[src/rtl/tick_evt_pkg.sv]
// tick_evt_pkg: event type encoding and default parameters shared by the tick event FIFO
package tick_evt_pkg;
    typedef enum logic [1:0] {NONE = 2'd0, MAX = 2'd1, MIN = 2'd2, BOTH = 2'd3} evt_type_e;
    localparam int DEF_N     = 8;
    localparam int DEF_DEPTH = 8;
    localparam int DEF_SEQ_W = 8;
    localparam int DEF_TS_W  = 16;
endpackage

[src/rtl/tick_evt_mem.sv]
// tick_evt_mem: DEPTH x W storage, one write port, combinational read, no reset
module tick_evt_mem #(
    parameter int W     = 18,
    parameter int DEPTH = 8
) (
    input  logic                     clk,
    input  logic                     we,
    input  logic [$clog2(DEPTH)-1:0] waddr,
    input  logic [W-1:0]             wdata,
    input  logic [$clog2(DEPTH)-1:0] raddr,
    output logic [W-1:0]             rdata
);
    logic [W-1:0] mem [DEPTH];
    always_ff @(posedge clk)
        if (we) mem[waddr] <= wdata;
    assign rdata = mem[raddr];
endmodule

[src/rtl/tick_event_fifo.sv]
// tick_event_fifo: FWFT queue of counter wrap events with sequence numbers and sticky overflow
// Define TICK_EVT_TS_EN to add a free-running timestamp captured with each entry (port evt_ts).
module tick_event_fifo
    import tick_evt_pkg::*;
#(
    parameter int N     = DEF_N,
    parameter int DEPTH = DEF_DEPTH,
    parameter int SEQ_W = DEF_SEQ_W,
    parameter int TS_W  = DEF_TS_W
) (
    input  logic                     clk,
    input  logic                     rst_n,
    input  logic [N-1:0]             cnt_in,
    input  logic                     max_tick,
    input  logic                     min_tick,
    output logic                     evt_valid,
    input  logic                     evt_ready,
    output logic [1:0]               evt_type,
    output logic [N-1:0]             evt_cnt,
    output logic [SEQ_W-1:0]         evt_seq,
    output logic [$clog2(DEPTH):0]   level,
    output logic                     full,
    output logic                     empty,
    output logic                     overflow,
`ifdef TICK_EVT_TS_EN
    output logic [TS_W-1:0]          evt_ts,
`endif
    input  logic                     clr_ovf
);
    localparam int AW = $clog2(DEPTH);
`ifdef TICK_EVT_TS_EN
    localparam int TS_EN = 1;
`else
    localparam int TS_EN = 0;
`endif
    localparam int EW = 2 + N + SEQ_W + TS_W * TS_EN;
    logic [AW:0]      wr_ptr, rd_ptr;
    logic [SEQ_W-1:0] seq;
    logic [EW-1:0]    wdata, rdata;
    logic             evt, pop, push;
    evt_type_e        etype;
    assign etype     = evt_type_e'({min_tick, max_tick});
    assign evt       = max_tick | min_tick;
    assign level     = wr_ptr - rd_ptr;
    assign full      = level == (AW + 1)'(DEPTH);
    assign empty     = level == '0;
    assign evt_valid = !empty;
    assign pop       = evt_valid & evt_ready;
    // a pop frees the slot this cycle, so a full FIFO can still accept
    assign push      = evt & (!full | pop);
    assign evt_type  = empty ? '0 : rdata[EW-1 -: 2];
    assign evt_cnt   = empty ? '0 : rdata[EW-3 -: N];
    assign evt_seq   = empty ? '0 : rdata[EW-3-N -: SEQ_W];
`ifdef TICK_EVT_TS_EN
    logic [TS_W-1:0] ts;
    always_ff @(posedge clk or negedge rst_n)
        if (!rst_n) ts <= '0;
        else ts <= ts + 1'b1;
    assign wdata  = {etype, cnt_in, seq, ts};
    assign evt_ts = empty ? '0 : rdata[TS_W-1:0];
`else
    assign wdata  = {etype, cnt_in, seq};
`endif
    always_ff @(posedge clk or negedge rst_n)
        if (!rst_n) begin
            wr_ptr   <= '0;
            rd_ptr   <= '0;
            seq      <= '0;
            overflow <= 1'b0;
        end else begin
            if (push) wr_ptr <= wr_ptr + 1'b1;
            if (pop) rd_ptr <= rd_ptr + 1'b1;
            if (evt) seq <= seq + 1'b1;
            overflow <= (evt && full && !pop) ? 1'b1 : clr_ovf ? 1'b0 : overflow;
        end
    tick_evt_mem #(.W(EW), .DEPTH(DEPTH)) u_mem (
        .clk   (clk),
        .we    (push),
        .waddr (wr_ptr[AW-1:0]),
        .wdata (wdata),
        .raddr (rd_ptr[AW-1:0]),
        .rdata (rdata)
    );
endmodule

[config.mk]
export PLATFORM = asap7
export DESIGN_NAME = tick_event_fifo
export DESIGN_NICKNAME = d
export VERILOG_FILES = /design/src/rtl/tick_evt_pkg.sv /design/src/rtl/tick_evt_mem.sv /design/src/rtl/tick_event_fifo.sv
export SDC_FILE = /design/constraint.sdc
export NUM_CORES = 1
export LEC_CHECK = 0
export BUFFER_PORTS_ARGS = -buffer_cell BUFx2_ASAP7_75t_R
export CORE_MARGIN = 1
export CORE_UTILIZATION = 35
export CORNER = BC
export DETAILED_ROUTE_END_ITERATION = 16
export GPL_TIMING_DRIVEN = 1
export HOLD_SLACK_MARGIN = 6.0
export PLACE_DENSITY_LB_ADDON = 0.3
export SLEW_MARGIN = 20
export SYNTH_ARGS = -nofsm -noshare
export SYNTH_HDL_FRONTEND = slang
export SYNTH_SLANG_ARGS = --single-unit
export TNS_END_PERCENT = 5
[constraint.sdc]
# times in ps, capacitances in fF
create_clock -name clk -period 710 [get_ports clk]
set_clock_uncertainty 5 [all_clocks]
set_input_delay 35.5 -clock clk [delete_from_list [all_inputs] [get_ports clk]]
set_output_delay 35.5 -clock clk [all_outputs]
set_load 0.5 [all_outputs]
==> results of run 1 <==
synth_stat cells, drive strengths merged:
cell type  instances  share of area
AND2               6         0.0045
AND3             114          0.085
AND4               4         0.0035
AO21              72          0.058
AO211              1         0.0020
AO222              1         0.0015
AO31               1         0.0020
AOI21             59          0.059
BUF               81          0.063
DFFASRHQN         17          0.055
DFFHQN           144           0.36
FA                 1         0.0017
INV              112          0.042
NAND2             88          0.066
NAND3              1         0.0025
NOR2              16          0.012
NOR3               1         0.0014
OA21              45          0.039
OA211             74          0.074
OA222              1         0.0015
OAI21              2         0.0020
OAI22              1         0.0012
OR2                4         0.0030
OR3               50          0.037
OR4                4         0.0036
TIEHI              1        0.00037
XNOR2             10          0.014
XOR2               6         0.0082
path summary, 6_finish.rpt:
kind	start	endpoint	slack, ps	depth (start not counted)
hold / removal	max_tick	u_mem.mem[6][16]$_DFFE_PP_	9	3
hold reg to reg	u_mem.mem[2][7]$_DFFE_PP_	u_mem.mem[2][7]$_DFFE_PP_	31	1
max in group asynchronous	rst_n	rd_ptr[0]$_DFFE_PN0P_	663	5
setup / recovery	rd_ptr[2]$_DFFE_PN0P_	evt_seq[6]	212	6
min in group asynchronous	rst_n	seq[1]$_DFFE_PN0P_	18	5
setup reg to reg	rd_ptr[2]$_DFFE_PN0P_	u_mem.mem[3][11]$_DFFE_PP_	232	6
per-layer routing:
layer / GRT usage / wire (um) / up-vias
M6: 0 / 0 / 0
M4: 0.0191 / 192 / 36
M2: 0.184 / 1080 / 4472
M7: 0 / 0 / -
M5: 0.0152 / 38 / 0
M1: - / - / 3118
M3: 0.154 / 1270 / 376
area by class of cell:
class	count	share of cell area
Multi-Input combinational cell	562	0.452
Sequential cell	161	0.386
Timing Repair Buffer	71	0.0422
Inverter	112	0.0394
Tap cell	134	0.0312
Clock buffer	20	0.0307
Clock inverter	12	0.0128
Tie cell	17	0.00593
power by group:
group	total (mW)	switching (mW)	internal [mW]
registers	0.825	0.167	0.658
clock network	0.314	0.151	0.163
logic	1.11	0.510	0.596
worst min-delay path: stages:
cell and delay [ps]:
BUFx2 10, BUFx2 20, AO21x1 20
logic make-up (layout without fill, tap and decap cells):
logic type               count (synthesis)  count (layout)  synth area share
AO/OA/AOI/OAI                          257             257             0.240
AND/OR/NAND/NOR                        288             288             0.219
XOR/XNOR                                16              16            0.0220
flip-flops                             161             161             0.413
buffers and inverters                  193             215             0.105
adder cells (fa/ha/maj)                  1               1           0.00174
other                                    1              17          0.000373
registers in the layout (all words and copies together) (netlist names):
| name | flops |
|---|---|
| wr_ptr | 4 |
| overflow | 1 |
| seq | 8 |
| u_mem.mem | 144 |
| rd_ptr | 4 |
==> impl_metrics.ini, run 1 <==
[logic_synthesis]
avgSynthCellArea_sq_um = 0.128
yosysUniqueCellTypes = 39
seq_area_frac_synth = 0.413
synth_cells = 917
synth_area_sq_um = 117
ys_seq_elements = 161
yosysWarnings = 1

[global_route]
grt_pass1_vias = 7108
grt_pass1_wl_mm = 3.94
grtUsageTotal = 0.0769
grt_max_degree = 129
grt_overflow_total = 0

[placement]
port_buffers = 39
place_ws_ps = 242
gp_routability_congestion = 0.540
hpwl_mm = 1.60
placed_area_sq_um = 118
dpl.cell_count = 1029

[timing]
whs_ps = 8.56
setup_ws_ps = 212
finalHoldViolCount = 0
grt_setup_unrepaired = no
finalCritPeriodShare = 0.701
worstMarginPinSlew_ps = 217
slew_headroom = 0.321
setup_viol = 0
maxSlewViolCount = 0
finalCriticalPeriod_ps = 498
setup_tns_ps = 0
fmax_mhz = 2010

[routing]
wl_per_cell_um = 2.37
ant_nets = 0
routed_wl_mm = 2.58
viasPerCell = 7.35
drtIter0Drc = 247
num_vias = 8002
dr.pass1.iters = 4
drc = 0

[critical_path]
critPathTopFamily = compound AO/OA/AOI/OAI gates
crit_type = reg -> out
crit_path_end_kind = primary output
critPathBufInv = 2
critPathSlowestCell = DFFASRHQNx1
worst_ep_arrival_time_ps = 457
critPathMaxFanout = 24
cpPeakStageDelay_ps = 95
startpoint_type = flop
crit_required_ps = 670
path_cells = INVx1 -> AO211x2 -> AO31x2 -> AO21x1 -> AND3x1 -> BUFx2

[die]
fp.dieH_um = 20.3
core_area_sq_um = 330
die_w_um = 20.3
io_pins = 40
rows = 67
start_util = 0.356
die_area_sq_um = 413

[layout]
area_delta_synth_final_pct = 6.79
fin_nets = 957
register_area_sq_um = 48.4
fill_cells = 1595
mostFrequentLayoutCells = 144 x DFFHQNx1, 113 x AND3x1, 110 x INVx1
drive_gt1_frac = 0.309
final_common_cell = DFFHQNx1
fin_cells = 1089
design_area_sq_um = 125
utilization = 0.380
multiInputGateArea_sq_um = 56.6
num_antenna_cells = 0

[clock_tree]
max-clock-path-buffers = 2
cts_buffers = 17
h-tree-depth = 4
numClockSinks = 161
clk_latency_ps = 64
post-cts-setup-buffer-count = 0
postCtsHoldBufs = 28
post_cts_resized = 0
cts_tree = done
cts_root_buf = BUFx4
clkSlewWorstSetupHoldPaths_ps = 14

[pwr]
ir_drop_uv = 5660
leakage_nw = 74.7
p_per_area_nw_per_um2 = 17900
total_power_mw = 2.25

[min_path]
min_path_type = in -> reg

[flow_run]
maxCapViolations = 0

[outcome]
outcome = completed
No activity file was read; power rests on OpenSTA's default activity.
==> inputs of run 2 (changes only) <==
Settings changed: ABC_AREA set to 1.
Clock period 710 ps to 398 ps, I/O delays scaled along.
==> run 2 against run 1 <==
Critical path depth grew 3; non-clock buffer count grew 37; largest power group unchanged; power grew 91%; hold slack lost 0.25 ps; largest cell class unchanged.
==> impl_metrics.ini, run 2 <==
[die]
rows = 74
start_util = 0.357
die_area_sq_um = 498
io_pins = 40
core_area_sq_um = 405
fp.dieH_um = 22.3
die_w_um = 22.3

[routing]
wl_m3_mm = 1.75
dr.pass1.iters = 4
num_vias = 9507
drtIter0Drc = 129
wl_m4_um = 189
wl_m2_mm = 1.30
drc = 0
wl_per_cell_um = 2.53
viasPerCell = 7.20
ant_nets = 0
routed_wl_mm = 3.34

[timing]
slew_headroom = 0.367
maxSlewViolCount = 0
setup_viol = 0
fmax_mhz = 2640
worstMarginPinSlew_ps = 203
setup_tns_ps = 0
grt_setup_unrepaired = no
finalCritPeriodShare = 0.953
whs_ps = 8.32
finalCriticalPeriod_ps = 379
setup_ws_ps = 18.9
finalHoldViolCount = 0

[clock_tree]
clk_latency_ps = 64
cts_tree = done
cts_buffers = 17
numClockSinks = 161
cts_root_buf = BUFx4
clkSlewWorstSetupHoldPaths_ps = 16
h-tree-depth = 4
max-clock-path-buffers = 2

[pwr]
clockPowerShare = 0.125
switching_share = 0.458
p_comb_frac = 0.576
p_int_mw = 2.32
total_power_mw = 4.29
ir_drop_uv = 7360
p_sw_mw = 1.96
seqPwrFrac = 0.299
p_per_area_nw_per_um2 = 27900
leakage_nw = 87.4

[critical_path]
critPathTopFamily = flip-flops
critPathBufInv = 3
critPathSlowestCell = DFFASRHQNx1
crit_path_end_kind = primary output
cpMostUsedCell = NAND2x1
worst_ep_arrival_time_ps = 354
path_cells = NAND2x1 -> FAx1 -> XNOR2x1 -> NAND2x1 -> INVx1 -> NAND2x1 -> INVx3 -> AOI21x1 -> BUFx2
crit_required_ps = 373
startpoint_type = flop
crit_type = reg -> out
cpPeakStageDelay_ps = 70
critPathMaxFanout = 19

[logic_synthesis]
synth_area_sq_um = 144
synth_cells = 1114
synth_top_area_frac = 0.291
yosys.area.top_type = DFFHQNx1
ys_seq_elements = 161
yosysUniqueCellTypes = 27
yosysMostFrequentCell = INVx1
avgSynthCellArea_sq_um = 0.130
synth_common_cells = 175 x INVx1, 163 x NAND2x1, 152 x OAI21x1
synthTopCellsByArea = DFFHQNx1 29%, NAND3x1 16%, OAI21x1 12%
synthFlopType = DFFHQNx1
yosysWarnings = 1
seq_area_frac_synth = 0.335
async_flop_share = 0.106

[global_route]
grt_max_degree = 42
grt_pass1_wl_mm = 5.04
grt_overflow_total = 0
grtUsageTotal = 0.0815
grt_pass1_vias = 8747

[placement]
dpl.cell_count = 1254
port_buffers = 39
place_ws_ps = 87.3
hpwl_mm = 2.04
gp_routability_congestion = 0.569
placed_area_sq_um = 146

[layout]
drive_gt1_frac = 0.140
reg_top3 = u_mem.mem x144, seq x8
mostFrequentLayoutCells = 175 x INVx1, 163 x NAND2x1, 152 x OAI21x1
largest_reg_flops = 144
final_common_cell = INVx1
num_antenna_cells = 0
fin_cells = 1320
fin_nets = 1174
fill_cells = 1971
max_flop_register = u_mem.mem
design_area_sq_um = 154
utilization = 0.380
area_delta_synth_final_pct = 6.51

[flow_run]
maxCapViolations = 0

[outcome]
outcome = completed

[min_path]
min_path_type = in -> reg
[run 2: changes by cell type in the layout (fill, tap and decap cells not counted), sizes merged, moves of 66 or more]
| cell | before | now |
|---|---|---|
| AND3 | 114 | 8 |
| INV | 122 | 188 |
| NAND2 | 88 | 163 |
| NAND3 | 1 | 144 |
| OA211 | 74 | 0 |
| OAI21 | 2 | 152 |
[run 2: cell families after synthesis]
kind of cell	after synthesis	synth area share
adder cells (fa/ha/maj)	1	0.00141
XOR/XNOR	20	0.0225
AND/OR/NAND/NOR	333	0.275
AO/OA/AOI/OAI	321	0.245
other	1	0.000303
flip-flops	161	0.335
buffers and inverters	277	0.121
[run 2: path summary, 6_finish.rpt]
path	slack, ps	end	start	depth (start not counted)
min	8	u_mem.mem[5][9]$_DFFE_PP_	cnt_in[1]	5
min reg2reg	38	u_mem.mem[4][6]$_DFFE_PP_	u_mem.mem[4][6]$_DFFE_PP_	3
max	19	evt_cnt[6]	wr_ptr[0]$_DFFE_PN0P_	9
min in group asynchronous	13	seq[6]$_DFFE_PN0P_	rst_n	6
max in group asynchronous	353	wr_ptr[0]$_DFFE_PN0P_	rst_n	6
max reg2reg	77	u_mem.mem[6][16]$_DFFE_PP_	wr_ptr[0]$_DFFE_PN0P_	9
[run 2: cell type report]
| type | instances | area [sq um] | area share |
|---|---|---|---|
| multi-input combinational | 675 | 78.5 | 0.510 |
| clock inverter | 11 | 1.39 | 0.00901 |
| sequential | 161 | 48.4 | 0.315 |
| tap | 148 | 4.32 | 0.0281 |
| timing repair buffer | 108 | 8.73 | 0.0568 |
| inverter | 179 | 7.92 | 0.0515 |
| tie | 17 | 0.744 | 0.00484 |
| clock buffer | 21 | 3.75 | 0.0244 |
[run 2: timing repair]
item	in CTS	in global routing
gates resized for setup	0	0
hold buffers	34	0
setup buffers	0	0
hold endpoints to repair	102	0
[run 2: worst reg2reg max path, stage by stage (launching register included)]
cell and delay, ps:
DFFASRHQNx1 70, NAND2x1 32, FAx1 24, XNOR2x1 22, NAND2x1 14, AOI21x1 13, AOI21x1 45, BUFx6f 41
NAND3x1 35, NAND2x1 10
[run 2: power by group through the flow]
stage	Sequential, mW	Clock [mW]	Combinational (mW)
after detailed placement	1.30	0	2.47
after global routing	1.29	0.559	2.59
after CTS	1.28	0.541	2.49
after floorplan	1.28	0	2.15
final	1.28	0.536	2.47
after global placement	1.30	0	2.46
[run 2: per-layer routing]
layer,GRT usage,up-vias,part of all wire
M1,-,3655,-
M6,0,2,0
M7,0,-,0.0033
M5,0.0213,2,0.025
M3,0.179,356,0.52
M4,0.0143,69,0.057
M2,0.179,5423,0.39
==> inputs of run 3 (changes only) <==
Settings changed: CORE_UTILIZATION 35 to 55.
==> run 3 against run 2 <==
Highest routed layer is now M5; setup slack improved by 6.9 ps; die area fell by 33%; via count rose by 1.6%; critical path type unchanged; sequential power barely moved.
==> impl_metrics.ini, run 3 (synthesis gave the netlist of run 2 again) <==
[outcome]
outcome = completed

[layout]
drive_gt1_frac = 0.132
fin_cells = 1280
max_flop_register = u_mem.mem
largest_reg_flops = 144
final_common_cell = INVx1
fin_nets = 1164
area_delta_synth_final_pct = 6.39
num_antenna_cells = 0
reg_top3 = u_mem.mem x144, seq x8
mostFrequentLayoutCells = 175 x INVx1, 163 x NAND2x1, 152 x OAI21x1

[critical_path]
rrSetupSlack_ps = 71
critPathMaxFanout = 19
crit_required_ps = 373
worst_ep_arrival_time_ps = 347
critPathLaunch = wr_ptr[0]$_DFFE_PN0P_
reg2regPathDepth = 9
crit_path_end_kind = primary output
r2r_start = wr_ptr[0]$_DFFE_PN0P_
crit_type = reg -> out
r2r_end = u_mem.mem[1][10]$_DFFE_PP_
startpoint_type = flop

[placement]
hpwl_mm = 1.87
dpl.cell_count = 1216
gp_routability_congestion = 0.567
place_ws_ps = 91.7
port_buffers = 39

[die]
die_area_sq_um = 331
rows = 59
io_pins = 40
core_area_sq_um = 257
start_util = 0.561
die_w_um = 18.2
fp.dieH_um = 18.2

[routing]
wl_per_cell_um = 2.47
routed_wl_mm = 3.16
wl_m3_mm = 1.70
wl_m2_mm = 1.10
maxUsedRoutingLayer = M5
viasPerCell = 7.55
drtIter0Drc = 183
dr.pass1.iters = 4
num_vias = 9660
drc = 0
ant_nets = 0
wl_m4_um = 311

[timing]
grt_setup_unrepaired = no
finalCriticalPeriod_ps = 372
slew_headroom = 0.326
worstMarginPinSlew_ps = 216
setup_viol = 0
maxSlewViolCount = 0
setup_tns_ps = 0
finalHoldViolCount = 0
finalCritPeriodShare = 0.935
setup_ws_ps = 25.7
whs_ps = 8.06
fmax_mhz = 2690

[min_path]
holdPathEnd = u_mem.mem[5][17]$_DFFE_PP_
min_from = evt_ready
hold_depth = 6
min_path_type = in -> reg

[clock_tree]
cts_buffers = 17
cts_root_buf = BUFx4
clk_latency_ps = 64
post_cts_resized = 0
h-tree-depth = 4
cts_tree = done
clkSlewWorstSetupHoldPaths_ps = 13
numClockSinks = 161
max-clock-path-buffers = 2

[pwr]
ir_drop_uv = 9480
total_power_mw = 4.45
leakage_nw = 88.9
p_per_area_nw_per_um2 = 28900

[global_route]
grtUsageTotal = 0.119
grt_overflow_total = 0
grt_max_degree = 62
grt_pass1_vias = 8828
grt_pass1_wl_mm = 4.84

[flow_run]
maxCapViolations = 0
==> run 3: cell count changes in the layout (fill, tap and decap cells not counted), moves of 2 or more <==
cell | previous run | this run
INVx3 | 8 | 4
BUFx2 | 75 | 72
CKINVDCx5p33 | 2 | 0
BUFx24 | 0 | 5
BUFx3 | 29 | 21
BUFx12 | 0 | 2
==> run 3: final cells by class <==
class                           count  area (sq um)
Fill cell                        1397           104
Inverter                          179          7.92
Clock inverter                      6         0.525
Tap cell                          118          3.44
Clock buffer                       26          6.21
Multi-Input combinational cell    675          78.4
Tie cell                           17         0.744
Timing Repair Buffer               98          7.89
Sequential cell                   161          48.4
==> run 3: power by group <==
part           switching (mW)  total [mW]  internal, mW
Sequential              0.146        1.29          1.14
Combinational            1.54        2.44         0.895
Clock                   0.261       0.716         0.456
Total                    1.95        4.45          2.49
==> run 3: critical path, stage by stage (launching register included) <==
cell         delay (ps)
DFFASRHQNx1          71
NAND2x1              31
FAx1                 23
XNOR2x1              23
NAND2x1              14
INVx1                13
NAND2x1              22
INVx3                34
AOI21x1              26
BUFx2                18
==> run 3: stage by stage <==
step,area (sq um),utilization
4_1_cts,154,0.597
6_report,154,0.597
5_1_grt,154,0.597
2_1_floorplan,145,-
3_3_place_gp,145,0.562
3_5_place_dp,145,0.562
==> run 3: worst max-delay path by stage <==
stage                                      end  depth (start not counted)
finish                              evt_cnt[5]                          9
global route                        evt_cnt[5]                          9
detailed placement  u_mem.mem[5][14]$_DFFE_PP_                         10
CTS                                 evt_cnt[5]                          9
global placement     u_mem.mem[6][9]$_DFFE_PP_                         10
floorplan            u_mem.mem[2][0]$_DFFE_PP_                         13
==> run 3: what timing repair did <==
item | 4_1_cts | 5_1_grt
hold endpoints to repair | 102 | 0
hold buffers | 32 | 0
setup buffers | 0 | 0
endpoints found under the setup margin | 0 | 0
==> run 3: layer usage <==
layer,vias to the layer above,GRT usage
M1,3634,-
M2,5411,0.265
M3,547,0.264
M4,68,0.0274
M5,0,0.0177
M6,0,0
M7,-,0
